===== src/rtl/shift_rotate_pipe.sv =====
// Pipelined log barrel shifter (SLL/ROL/SRL/ROR/SRA) with valid/ready on both sides.
// Optional macro SHROT_CARRY_EN adds the o_carry output and its pipeline storage.
module shift_rotate_pipe #(
    parameter int WIDTH     = 16,
    parameter bit PIPELINED = 1'b1
) (
    input  logic                     clk,
    input  logic                     rst_n,
    input  logic                     in_valid,
    output logic                     in_ready,
    input  logic [2:0]               choice,
    input  logic [WIDTH-1:0]         i0,
    input  logic [$clog2(WIDTH)-1:0] shift_by,
    output logic                     out_valid,
    input  logic                     out_ready,
    output logic [WIDTH-1:0]         o,
    output logic                     o_zero
`ifdef SHROT_CARRY_EN
    ,
    output logic                     o_carry
`endif
);
    localparam int SHW = $clog2(WIDTH);

    localparam logic [2:0] OP_SLL = 3'b000;
    localparam logic [2:0] OP_ROL = 3'b001;
    localparam logic [2:0] OP_SRL = 3'b010;
    localparam logic [2:0] OP_ROR = 3'b011;
    localparam logic [2:0] OP_SRA = 3'b100;

    function automatic logic [WIDTH-1:0] shift_step(input logic [WIDTH-1:0] d,
                                                    input logic [2:0] op, input int amt);
        case (op)
            OP_SLL:  shift_step = d << amt;
            OP_ROL:  shift_step = (d << amt) | (d >> (WIDTH - amt));
            OP_SRL:  shift_step = d >> amt;
            OP_ROR:  shift_step = (d >> amt) | (d << (WIDTH - amt));
            OP_SRA:  shift_step = $signed(d) >>> amt;
            default: shift_step = d;
        endcase
    endfunction

`ifdef SHROT_CARRY_EN
    // Last bit out depends only on the original operand and the full amount.
    function automatic logic carry_of(input logic [WIDTH-1:0] d, input logic [2:0] op,
                                      input logic [SHW-1:0] sh);
        carry_of = 1'b0;
        if (sh != '0) begin
            case (op)
                OP_SLL, OP_ROL:         carry_of = d[~sh + SHW'(1)];
                OP_SRL, OP_SRA, OP_ROR: carry_of = d[sh - SHW'(1)];
                default:                carry_of = 1'b0;
            endcase
        end
    endfunction
`endif

    logic adv;
    logic out_valid_q, o_zero_q, o_zero_d;
    logic [WIDTH-1:0] o_q, o_d;

    // A stall freezes the whole pipe; bubbles advance like operations.
    assign adv      = !(out_valid_q && !out_ready);
    assign in_ready = adv;

    genvar k;
    for (k = 0; k < SHW; k++) begin : g_stg
        logic [WIDTH-1:0] d_in, d_res;
        logic [2:0]       op_in;
        logic [SHW-1:k]   sh_in;
        logic             v_in;
`ifdef SHROT_CARRY_EN
        logic             cy_in;
`endif
        if (k == 0) begin : g_src
            assign d_in  = i0;
            assign op_in = choice;
            assign sh_in = shift_by;
            assign v_in  = in_valid && in_ready;
`ifdef SHROT_CARRY_EN
            assign cy_in = carry_of(i0, choice, shift_by);
`endif
        end else if (PIPELINED) begin : g_reg
            always_ff @(posedge clk) begin
                if (!rst_n) begin
                    d_in  <= '0;
                    op_in <= '0;
                    sh_in <= '0;
                    v_in  <= 1'b0;
`ifdef SHROT_CARRY_EN
                    cy_in <= 1'b0;
`endif
                end else if (adv) begin
                    d_in  <= g_stg[k-1].d_res;
                    op_in <= g_stg[k-1].op_in;
                    sh_in <= g_stg[k-1].sh_in[SHW-1:k];
                    v_in  <= g_stg[k-1].v_in;
`ifdef SHROT_CARRY_EN
                    cy_in <= g_stg[k-1].cy_in;
`endif
                end
            end
        end else begin : g_comb
            assign d_in  = g_stg[k-1].d_res;
            assign op_in = g_stg[k-1].op_in;
            assign sh_in = g_stg[k-1].sh_in[SHW-1:k];
            assign v_in  = g_stg[k-1].v_in;
`ifdef SHROT_CARRY_EN
            assign cy_in = g_stg[k-1].cy_in;
`endif
        end

        assign d_res = sh_in[k] ? shift_step(d_in, op_in, 2**k) : d_in;
    end

    // Bubbles load zeros so an idle output reads o=0, o_zero=0.
    assign o_d      = g_stg[SHW-1].v_in ? g_stg[SHW-1].d_res : '0;
    assign o_zero_d = g_stg[SHW-1].v_in && (g_stg[SHW-1].d_res == '0);

    always_ff @(posedge clk) begin
        if (!rst_n) begin
            out_valid_q <= 1'b0;
            o_q         <= '0;
            o_zero_q    <= 1'b0;
        end else if (adv) begin
            out_valid_q <= g_stg[SHW-1].v_in;
            o_q         <= o_d;
            o_zero_q    <= o_zero_d;
        end
    end

`ifdef SHROT_CARRY_EN
    logic o_carry_q;
    always_ff @(posedge clk) begin
        if (!rst_n)   o_carry_q <= 1'b0;
        else if (adv) o_carry_q <= g_stg[SHW-1].v_in && g_stg[SHW-1].cy_in;
    end
    assign o_carry = o_carry_q;
`endif

    assign out_valid = out_valid_q;
    assign o         = o_q;
    assign o_zero    = o_zero_q;
endmodule


===== config.mk =====
export PLATFORM = asap7
export DESIGN_NAME = shift_rotate_pipe
export DESIGN_NICKNAME = d
export VERILOG_FILES = /design/src/rtl/shift_rotate_pipe.sv
export SDC_FILE = /design/constraint.sdc
export NUM_CORES = 1
export LEC_CHECK = 0
export BUFFER_PORTS_ARGS = -buffer_cell BUFx2_ASAP7_75t_R
export CAP_MARGIN = 40
export CORE_MARGIN = 2
export CORE_UTILIZATION = 30
export CORNER = TC
export DETAILED_ROUTE_END_ITERATION = 16
export HOLD_SLACK_MARGIN = 6.0
export PLACE_DENSITY = 0.53
export RECOVER_POWER = 25
export SYNTH_ARGS = -nofsm -noshare
export SYNTH_HDL_FRONTEND = slang
export SYNTH_SLANG_ARGS = --single-unit

===== constraint.sdc =====
# times in ps, capacitances in fF
create_clock -name clk -period 330 [get_ports clk]
set_input_delay 66 -clock clk [delete_from_list [all_inputs] [get_ports clk]]
set_output_delay 66 -clock clk [all_outputs]
set_load 3 [all_outputs]

# Yosys cells after proc, flatten, opt, wreduce, memory -nomap -nowiden
# Index checks and enable logic that the tools add are counted.
[totals]
ff_bits = 84
input_bits = 27
output_inout_bits = 19
wordCells = 58
[classes]
eq_ne = 16
muxes = 9
bitwise = 7
reduce_logical = 11
[ops]
columns = ["op", "n"]
rows = [
  ["$pmux 16 s5", 3],
  ["$mux 16", 5],
  ["$pmux 16 s4", 1],
  ["$eq 3x2->1 const B", 8],
  ["$logic_not 16->1", 1],
  ["$or 12x16->16", 1],
  ["$or 14x16->16", 1],
  ["$or 15x16->16", 1],
  ["$or 16x1->16", 1],
  ["$or 16x2->16", 1],
  ["$or 16x4->16", 1],
  ["$or 8x16->16", 1],
  ["$eq 3x1->1 const B", 4],
  ["$eq 3x3->1 const B", 4],
  ["$logic_not 3->1", 4],
  ["$logic_and 1x1->1", 3],
  ["$logic_not 1->1", 2],
  ["$reduce_or 2->1", 1],
]

# Depth between registers and ports, before layout
# Gate-level depths: netlist (run 1).
[depth]
depth_word = 6
mapped_depth = 8

# Worst setup path before layout (run 1)
# Ideal clock, no wire load.
[synth_timing]
path_type = "register to register"
startpoint = "register g_stg[3].op_in[1]"
endpoint = "register o_zero_q (netlist: o_zero)"
setup_time_ps = 17.9
arrival_time_ps = 258.6
slack_ps = 53.5
path_stages_with_launch = 8
path_buffers = 1
period_less_slack_ps = 276.5
cell_sequence = "DFFHQNx1 -> BUFx6f -> AND2x4 -> XNOR2x2 -> OA31x2 -> AND5x1 -> AND4x1 -> OA21x2"
[synth_between]
elab_chain_len = 6
word_cells_on_any_way = 10
[synth_rtl]
columns = ["element", "line_no", "text"]
rows = [
  ["start, declared", "69", "logic [2:0] op_in;"],
  ["start signal, assigned", "95", "op_in <= g_stg[k-1].op_in;"],
  ["$eq 3x2->1 or $eq 3x1->1 (tied branches)", "33", "case (op)"],
  ["$reduce_or 2->1 (no source line)", "-", ""],
  ["$pmux 16 s4 *", "33", ""],
  ["$mux 16 *", "113", "assign d_res = sh_in[k] ? shift_step(d_in, op_in, 2**k) : d_in;"],
  ["$logic_not 16->1 *", "118", "assign o_zero_d = g_stg[SHW-1].v_in && (g_stg[SHW-1].d_res == '0);"],
  ["$logic_and 1x1->1 *", "118", ""],
  ["end signal, assigned", "128", "o_zero_q <= o_zero_d;"],
  ["end, declared", "59", "logic out_valid_q, o_zero_q, o_zero_d;"],
]
# Mark *: on every way between the ends. The rest lies on a longest branch, timed or not.
# A chain may end at the register's enable or synchronous reset.

# Final worst setup path (run 1)
[layout_timing]
startpoint = "register out_valid_q (netlist: out_valid)"
endpoint = "output in_ready"
[layout_between]
elab_chain_len = 2
[layout_rtl]
columns = ["element", "line_no", "text"]
rows = [
  ["start, declared", "59", ""],
  ["start signal, assigned", "126", "out_valid_q <= g_stg[SHW-1].v_in;"],
  ["$logic_and 1x1->1", "63", "assign adv = !(out_valid_q && !out_ready);"],
  ["$logic_not 1->1", "63", ""],
  ["end, declared", "10", "output logic in_ready,"],
]
# Every way passes these cells.

==> summary.md, run 1 <==
The run finished with clean final reports. Number of buffers inserted during clock tree synthesis: 9. The final-report setup violation count is 0, and the clock sink total is 84. The highest-delay cell along the critical path was DFFHQNx1. The post-synth net total is 606. For the finished layout, the period the worst path requires is 301.8 ps. The routed layout has 5505 vias. After detailed routing, the number of remaining DRC violations is 0. The number of warning messages in the yosys log was 1; the floorplan die height was 19.66 um. Measured in cells, the most critical reg-to-reg path has a length of 6. The share of the Yosys chip area taken by registers is 33.27%.

The worst setup path is launched from a flip-flop. Per-cell via count in the routed design: 7.667. The clock-pin slew on the worst setup and hold paths works out to 27 ps. STA puts the critical path data required time at 264 ps. Counting along the longest clock path gives a buffer depth of 2.

Summing every instance area after synthesis gives 73.61 um^2. For the final routed database, the setup TNS stands at 0 ps. In this run the count of I/O pins placed on the die edge is 46. Entering global routing, the biggest net connects 49 pins. In this run the worst path has a maximum fanout of 31.

After detailed routing, the average wire length per cell comes to 2.260 um. Among cell families on the critical path, the largest total delay comes from buffers and inverters. The H-tree was split into 3 levels.

The final count of hold timing violations is 0. The first global-routing pass estimated 2.582 mm of wire. Per report_power, the sequential group accounts for 44.7% of the total. The number of max-cap violations is 0. At the worst endpoint, the arrival time is 236 ps.

The post-cts resize count was 0; the total grt overflow was 0. Counting every instance in the synthesized netlist gives 579. The critical path class is flip-flop to primary output.

The most common cell after layout, fill and taps aside was DFFHQNx1. The floorplan has 57 rows. For the worst-skew pair, the clock arrives at the later sink with an insertion delay of 68 ps. The synthesis-to-layout area growth is 9.091%. The master cell of the clock root buffer was BUFx4. The clock network accounts for 35.2% of the total power. The logic depth of the worst path, buffers included is 3. Hold repair after CTS inserted 0 buffers.

Dividing the synthesized area by the synthesized cell count gives 0.1271 um^2. The number of cells traversed by the worst hold path is 2, and the DRC violation total after the first TritonRoute iteration is 150. The number of buffer cells added on primary ports was 45. The horizontal die dimension was 19.66 um; the net switching fraction of the power was 27.39%. For the switching power of the nets, the log shows 0.2133 mW. The number of antenna repair diodes was 0. Global routing used 5.021% of the available tracks. The half-perimeter wire length after placement is 1.238 mm.

The region available for standard cell placement spans 240.2 um^2. Class of the most critical hold timing path: primary input to flip-flop. The tools report the M2 routed wirelength after detailed routing as 682 um. In the final design database the tool counted 626 nets. The timing-limited maximum frequency came out at 3314 MHz.

The detail route stage leaves a number of antenna-violating nets equal to 0. STA classifies the critical path endpoint as a primary output. Walking the worst path, the cells encountered are NOR2x1 > INVx3 > BUFx2. The worst hold-check slack is 29.49 ps, and the post-detailed-routing wire length is 1.623 mm. The first TritonRoute pass finished after 5 iterations. DFFHQNx1 takes more of the synthesized area than any other cell. Dividing the final minimum period by the clock period gives 91.45%. Setup repair after global routing left no endpoint under its margin. In the final layout, the share of cells above drive strength 1 is 36.26%.

The tools report the peak ir drop on the vdd network as 4.088 mV. The logs give 20.1% for the combinational group share of total power and 386.7 um^2 for the overall die area. The initial utilization of the core area, before any placement, comes to 30.65%. Summed over all nets, wire length on M4 after detailed routing comes to 126 um.

Overall power consumption after layout is estimated at 0.7789 mW. The number of pins exceeding their max-slew limit in the final report is 0. TritonCTS built the clock tree.

The number of buffer and inverter stages on the critical path was 2. Summed over all cells, the static leakage comes to 67.45 nW. The logs give 6.655 ps for the largest clock skew in the final design and 0 for the post-CTS setup repair buffer count. Routability-driven placement finished with a final weighted congestion of 0.5423. At the pin with the least slew margin, the transition time is 171.9 ps. The power per cell area is 9699 nW/um^2, and the portion of synthesized cell area occupied by the leading cell type is 33.27%. The maximum cell stage delay along the critical path was 60 ps; the via count of the first global-routing pass was 4930. Signal routing reaches up to M5.

The tools report the internal power as 0.5655 mW. Yosys attributes the largest share of cell area to DFFHQNx1, AO221x1, OA21x2. Synthesis inferred 84 register bits.

Leaving out fill and tap cells, the most frequent cells in the layout are DFFHQNx1, OA21x2, BUFx2. In the detailed route, the total length drawn on M3 is 795 um. The number of distinct library cells after synthesis is 32. Headroom to the max-slew limit came out at 46.28%.
==> kinds of logic after synthesis <==
family,synth area share [%]
compound gates,40.92
buf+inv,8.259
xor+xnor,0.2179
flops,33.27
simple gates,17.33
==> sequential cells by signal, summed over array words and instances (netlist names) <==
| signal | flops |
|---|---|
| g_stg.d_in | 48 |
| g_stg.op_in | 9 |
| g_stg.sh_in | 6 |
| g_stg.v_in | 3 |
| o | 16 |
| o_zero | 1 |
| out_valid | 1 |
==> metrics by stage <==
stage	setup slack [ps]	area, um^2	util [%]	instances
after floorplan	53.46	73.61	-	579
after global placement	37.49	77.81	32.40	702
after detailed placement	31.98	77.81	32.40	702
after CTS	17.25	80.55	33.54	718
after global routing	11.36	80.31	33.44	718
final	28.23	80.31	33.44	718
==> power by group through the flow <==
stage	clock, mW	combinational [mW]	sequential [mW]
2_1_floorplan	0	0.142	0.354
3_3_place_gp	0	0.155	0.361
3_5_place_dp	0	0.157	0.361
4_1_cts	0.277	0.157	0.348
5_1_grt	0.287	0.165	0.350
6_report	0.274	0.157	0.348
==> cell type report <==
class	instances	area, um^2
well taps	114	3.324
multi-input cells	397	43.04
flip-flops and latches	84	24.49
repair buffers	62	4.695
inverters	45	2.012
clock inverters	3	0.3062
clock buffers	13	2.435
fillers	1134	159.9
==> synthesized netlist by cell type <==
cell,count
DFFHQNx1,84
OA21x2,53
BUFx2,48
INVx1,45
AO21x1,42
AO221x1,41
OA211x2,41
NOR2x1,40
AND2x2,27
OR3x1,26
NAND2x1,25
AOI21x1,17
OAI22x1,15
AO22x1,12
AO32x1,12
AND3x1,10
OR2x2,7
OAI21x1,6
AOI211x1,4
AND4x1,3
AND5x1,3
OA31x2,3
AND2x4,2
AOI22x1,2
BUFx6f,2
OA222x2,2
OA22x2,2
BUFx3,1
BUFx4f,1
BUFx5,1
OA33x2,1
XNOR2x2,1
==> metal layers <==
metal,track usage (%),vias to the layer above
M1,-,2180
M2,11.36,3026
M3,10.29,275
M4,1.815,24
M5,0.7826,0
M6,0,0
M7,0,-
==> path summary, 6_finish.rpt <==
path	from	endpoint	slack, ps
max	out_valid	in_ready	28
min	shift_by[2]	g_stg[1].sh_in[2]	29
max reg2reg	g_stg[3].sh_in	o_zero	29
min reg2reg	g_stg[3].v_in	out_valid	66
(Power assumes the default switching activity.)
==> run 2, diff against run 1 <==
- CAP_MARGIN: 40 -> 20
- CORE_ASPECT_RATIO: unset -> 1.1
==> summary.md, run 2 (synthesis gave the netlist of run 1 again) <==
The run finished with clean final reports. For the post-CTS setup repair buffer count, the log shows 0 (unchanged). The worst hold path terminates at g_stg[1].sh_in[2].

Register-to-register setup slack: 25 ps (-5 ps). For the post-cts resize count, the log shows 0 (unchanged). The run gives 1.924 mV (-53%) as the peak ir drop on the vdd network. Leaving out fill and tap cells, the most frequent cell in the layout is DFFHQNx1. The number of max-cap violations was 0 (unchanged); the actual slew at the worst max-slew pin was 149.4 ps (-22.46 ps).

The maximum fanout along the worst path came out at 7 (-77%). Count of pins on the block boundary: 46 (unchanged). The area used by sequential logic in the layout was 24.49 um^2 (unchanged).

TritonCTS built the clock tree. The average detailed-routed wire length per instance came out at 2.206 um (-2.4%). The flip-flop count of the largest register after layout is 48 (unchanged), and the clock-pin slew on the worst setup and hold paths is 28 ps (about the same). The minimum clock period was 305.4 ps (+3.665 ps); the setup slack of the critical path after layout was 24.57 ps (-3.666 ps).

The number of buffer cells added on primary ports was 45 (unchanged). The run gives 1.597 mm (-1.6%) as the post-detailed-routing wire length. Master cell of the clock root buffer: BUFx4. The worst-case headroom to the max-slew limit was 53.30% (+7.0 points); the leakage power figure was 67.07 nW (-0.57%). The multi-input logic area is 43.04 um^2 (unchanged). The overall die area is 386.8 um^2 (about the same), and the number of cells traversed by the worst hold path is 2 (unchanged).

Timing-limited maximum frequency: 3274 MHz (-1.2%). The logs give 0 (unchanged) for the total grt overflow and 177 (+18%) for the DRC violation total after the first TritonRoute iteration. The pre-CTS setup slack is 24.70 ps (-7.282 ps), and the share of the core filled with cells is 33.34% (-0.097 points). The deepest level of the CTS H-tree is 3 (unchanged), and the wire length of the first global-routing pass is 2.532 mm (-1.9%). The largest net degree at the start of global routing is 48 (-2.0%). The number of fill cells is 1137 (+0.26%), and the final net count is 626 (unchanged). The logs give 80.20 um^2 (-0.13%) for the final design area excluding fillers and 4 (-1) for the iteration count of the initial detailed-routing pass. The endpoint identified for the worst register-to-register timing path is o_zero. The tools report the worst hold-check slack as 29.41 ps (-0.08190 ps).

The number of hold buffers added after cts was 0 (unchanged); the non-filler instance count after layout was 724 (+0.84%). The run gives 0 (unchanged) as the final-report setup violation count. The half-perimeter wire length after placement came out at 1.230 mm (-0.65%).

The final count of hold timing violations is 0 (unchanged). Final weighted congestion in routability-driven placement: 0.5762 (+6.3%). The tools report the vias after detailed routing as 5465 (-0.73%). The worst hold path begins at shift_by[2]. The floorplan die height came out at 20.43 um (+3.9%).

The number of pins exceeding their max-slew limit in the final report came out at 0 (unchanged). The synthesis-to-layout area growth is 8.953%, and the worst-skew pair later-pin latency is 67 ps (about the same). The share of the clock period used by the worst path came out at 92.56% (+1.1 points).

The number of nets still failing antenna checks after routing was 0 (unchanged); the proportion of layout cells with a drive suffix above 1 was 36.26% (unchanged). The cell count after placement was 708 (+0.85%); the number of placement rows was 60 (+5.3%). The overall power after layout is 0.7480 mW (-4.0%). The tools report the worst path arrival time as 363 ps (+127 ps).

The largest register by flop count is g_stg.d_in. For the final routed DRC violation total, the log shows 0 (unchanged). The run gives 2 (unchanged) as the maximum buffer depth of the clock tree. In the layout the commonest cells are DFFHQNx1, OA21x2, BUFx2. The post-place instance area is 77.99 um^2 (+0.22%), and the total routing usage reported by global routing is 4.929% (-0.092 points). The worst setup path is captured at a flip-flop. The tools report the number of antenna repair diodes as 0 (unchanged). The power per cell area works out to 9326 nW/um^2 (-3.8%).

By startpoint and endpoint, the worst setup path is classified as flip-flop to flip-flop. Number of buffers inserted during clock tree synthesis: 9 (unchanged). The starting density of the core is 30.60% (-0.050 points). The critical path data required time is 388 ps (+124 ps).

The run gives 240.6 um^2 (+0.16%) as the placeable core region. The worst setup path is launched from a flip-flop. The via count of the first global-routing pass was 4974 (+0.89%); the horizontal die dimension was 18.94 um (-3.7%).

The class of the most critical hold timing path was primary input to flip-flop. The largest clock skew in the final design was 5.193 ps (-1.462 ps); the per-cell via count in the routed design was 7.548 (-1.5%). The cell depth of the worst flop-to-flop path is 7 (+1).

Aggregate negative setup slack: 0 ps (unchanged). Source of the worst register-to-register timing path: g_stg[3].op_in[1]. Setup repair after global routing left no endpoint under its margin.

The run gives 84 (unchanged) as the clock sink total.
## run 2: cell types whose count changed in the layout (fill, tap and decap cells not counted), sizes merged
cell and change:
BUF -1, INV +1
## run 2: worst max-delay path by stage
stage | startpoint | to | slack (ps) | depth (start not counted)
2_1_floorplan | g_stg[3].op_in[1] | o_zero | 53 | 7
3_3_place_gp | g_stg[3].op_in[1] | o_zero | 30 | 7
3_5_place_dp | g_stg[3].op_in[1] | o_zero | 25 | 7
4_1_cts | out_valid | in_ready | 22 | 3
5_1_grt | g_stg[3].op_in[1] | o_zero | 16 | 7
6_report | g_stg[3].op_in[1] | o_zero | 25 | 7
## run 2: area by class of cell
| type | count | area share [%] |
|---|---|---|
| clock inverter | 4 | 0.4908 |
| clock buffer | 12 | 2.490 |
| timing repair buffer | 62 | 5.944 |
| tap | 120 | 4.363 |
| multi-input combinational | 397 | 53.66 |
| inverter | 45 | 2.509 |
| sequential | 84 | 30.54 |
## run 2: power breakdown
| part | switching [mW] | internal (mW) | total, mW |
|---|---|---|---|
| logic | 0.0726 | 0.0847 | 0.157 |
| clock network | 0.114 | 0.129 | 0.243 |
| registers | 0.0244 | 0.324 | 0.348 |
## run 2: per-layer routing
metal  track usage [%]  wire length [um]  vias up
M6                   0                 0        0
M1                   -                 -     2180
M2               10.46               642     2980
M4               1.463               106       49
M7                   0                 0        -
M3               10.44               803      256
M5               1.492                44        0
## run 2: critical path, stage by stage, from the launching register on
cell and delay (ps):
DFFHQNx1 76, BUFx3 32, AND3x1 31, OAI21x1 27, OAI22x1 33, AND5x1 44, AND4x1 31, OA21x2 21
==> run 3, diff against run 2 <==
- BUFFER_PORTS_ARGS: -buffer_cell BUFx2_ASAP7_75t_R -> -buffer_cell BUFx4_ASAP7_75t_R
- RECOVER_POWER: 25 -> unset
==> summary.md, run 3 (synthesis gave the netlist of run 1 again) <==
The tools report the number of antenna repair diodes as 0 (unchanged). For the final weighted congestion in routability-driven placement, the log shows 0.5707 (-0.95%). The timing-limited maximum frequency was 3270 MHz (-0.11%). TritonCTS built the clock tree.

The M2 routed wirelength after detailed routing came out at 640 um (-0.31%). The proportion of layout cells with a drive suffix above 1 came out at 36.15% (-0.11 points). The worst path arrival time is 240 ps (-123 ps), and the post-detailed-routing wire length is 1.598 mm (about the same). For the final net count, the log shows 625 (-0.16%). The area growth from synthesis to layout is 9.745%. The tools report the number of placement rows as 60 (unchanged). The horizontal die dimension was 18.94 um (unchanged); the post-CTS setup repair buffer count was 0 (unchanged). The run gives 30.60% (unchanged) as the starting density of the core. The run gives 0.6962 mW (-6.9%) as the overall power after layout. Final design area excluding fillers: 80.79 um^2 (+0.73%).

On the critical path, the stage with the largest delay is an instance of DFFHQNx1. The tools report the final-report setup violation count as 0 (unchanged). Tracing the worst setup path back leads to its startpoint at out_valid.

The flip-flop count of the largest register after layout was 48 (unchanged). The worst setup path is launched from a flip-flop. For the worst hold-check slack, the log shows 35.65 ps (+6.244 ps). The post-place instance area is 79.10 um^2 (+1.4%), and the actual slew at the worst max-slew pin is 106.1 ps (-43.36 ps).

The run gives 33.58% (+0.24 points) as the share of the core filled with cells. The largest register by flop count is g_stg.d_in. STA classifies the critical path endpoint as a primary output.

The placeable core region is 240.6 um^2 (unchanged). The clock sink total was 84 (unchanged); the largest clock skew in the final design was 5.064 ps (-0.1292 ps). The pre-CTS setup slack came out at 25.92 ps (+1.217 ps). For the final count of hold timing violations, the log shows 0 (unchanged). The run gives 4.943% (+0.014 points) as the total routing usage reported by global routing. The flow ran to the end, and the final reports show no timing, DRC or antenna violations. The tools report the aggregate negative setup slack as 0 ps (unchanged). Total grt overflow: 0 (unchanged). The logs give 386.8 um^2 (unchanged) for the overall die area and 143 (-19%) for the DRC violation total after the first TritonRoute iteration.

The share of the clock period used by the worst path came out at 92.66% (+0.11 points). For the critical path data required time, the log shows 264 ps (-124 ps). The logs give 0 (unchanged) for the post-cts resize count and 0 (unchanged) for the number of nets still failing antenna checks after routing. The peak ir drop on the vdd network is 2.026 mV (+5.3%), and the worst-case headroom to the max-slew limit is 66.85% (+14 points).

The number of buffer cells added on primary ports is 45 (unchanged), and the clock-pin slew on the worst setup and hold paths is 27 ps (about the same). The routed length on M4 was 114 um (+7.5%). Setup repair after global routing left no endpoint under its margin.

For the wire length of the first global-routing pass, the log shows 2.523 mm (-0.36%). The run gives 707 (-0.14%) as the cell count after placement. The worst register-to-register path begins at g_stg[3].op_in[1]. The minimum clock period came out at 305.8 ps (+0.3501 ps). The run gives 3 (unchanged) as the deepest level of the CTS H-tree. For the maximum buffer depth of the clock tree, the log shows 2 (unchanged). The worst-skew pair later-pin latency is 67 ps (about the same). The class of the most critical hold timing path is primary input to flip-flop.

The average detailed-routed wire length per instance came out at 2.210 um (+0.20%). The tools report the number of pins exceeding their max-slew limit in the final report as 0 (unchanged). Walking the worst path, the cells encountered are NOR2x1 > INVx3 > BUFx4. The via count of the first global-routing pass was 4914 (-1.2%). The iteration count of the initial detailed-routing pass was 4 (unchanged); the maximum cell stage delay along the critical path was 61 ps (-15 ps). The critical path class was flip-flop to primary output.

The number of fill cells was 1151 (+1.2%); the power per cell area was 8618 nW/um^2 (-7.6%). For the number of hold buffers added after cts, the log shows 0 (unchanged). The tools report the half-perimeter wire length after placement as 1.228 mm (-0.12%). The count of pins on the block boundary was 46 (unchanged); the non-filler instance count after layout was 723 (-0.14%). The master cell of the clock root buffer is BUFx4. The top cell types in the final layout, fill and taps aside, are DFFHQNx1, BUFx4, OA21x2.

The setup slack of the critical path after layout is 24.22 ps (-0.3501 ps), and the leakage power figure is 69.21 nW (+3.2%). The run gives 0 (unchanged) as the number of max-cap violations. The maximum fanout along the worst path was 24 (+17).

The vias after detailed routing is 5403 (-1.1%), and the floorplan die height is 20.43 um (unchanged). The per-cell via count in the routed design works out to 7.473 (-1.0%). Largest net degree at the start of global routing: 50 (+4.2%). The number of buffers inserted during clock tree synthesis was 9 (unchanged). The M3 wire length was 812 um (+1.1%). The most common cell after layout, fill and taps aside is DFFHQNx1. The tools report the final routed DRC violation total as 0 (unchanged).

The startpoint identified for the worst hold timing path is shift_by[2].
[run 3: cell types whose count changed in the layout (fill, tap and decap cells not counted)]
| cell | delta |
|---|---|
| BUFx2 | -49 |
| BUFx4 | +45 |
| BUFx3 | +3 |
| BUFx24 | -2 |
| INVx3 | +1 |
| INVx5 | +1 |
[run 3: layout make-up]
type	instances	area [um^2]	area share, %
sequential	84	24.49	30.32
multi-input combinational	397	43.04	53.28
inverter	45	2.012	2.491
tap	120	3.499	4.331
clock buffer	10	1.123	1.390
timing repair buffer	61	6.051	7.490
clock inverter	6	0.5686	0.7038
[run 3: layer usage]
layer | GRT usage (%) | part of all wire, %
M3 | 10.39 | 51
M7 | 0 | 0
M5 | 1.346 | 1.9
M6 | 0 | 0
M4 | 1.503 | 7.1
M2 | 10.68 | 40
[run 3: critical path: cells and delay by family (launching register included)]
kind	cells	cell delay [ps]
flops	1	61
buf+inv	2	80
simple gates	1	31
[run 3: power breakdown]
group	switching, mW	internal [mW]
Clock	0.116	0.0723
Combinational	0.0717	0.0879
Sequential	0.0248	0.324
[run 3: path summary, 6_finish.rpt]
kind	end	cells after the start	slack, ps
max	in_ready	3	24
min	g_stg[1].sh_in[2]	2	36
max reg2reg	o_zero	7	27
min reg2reg	out_valid	1	65
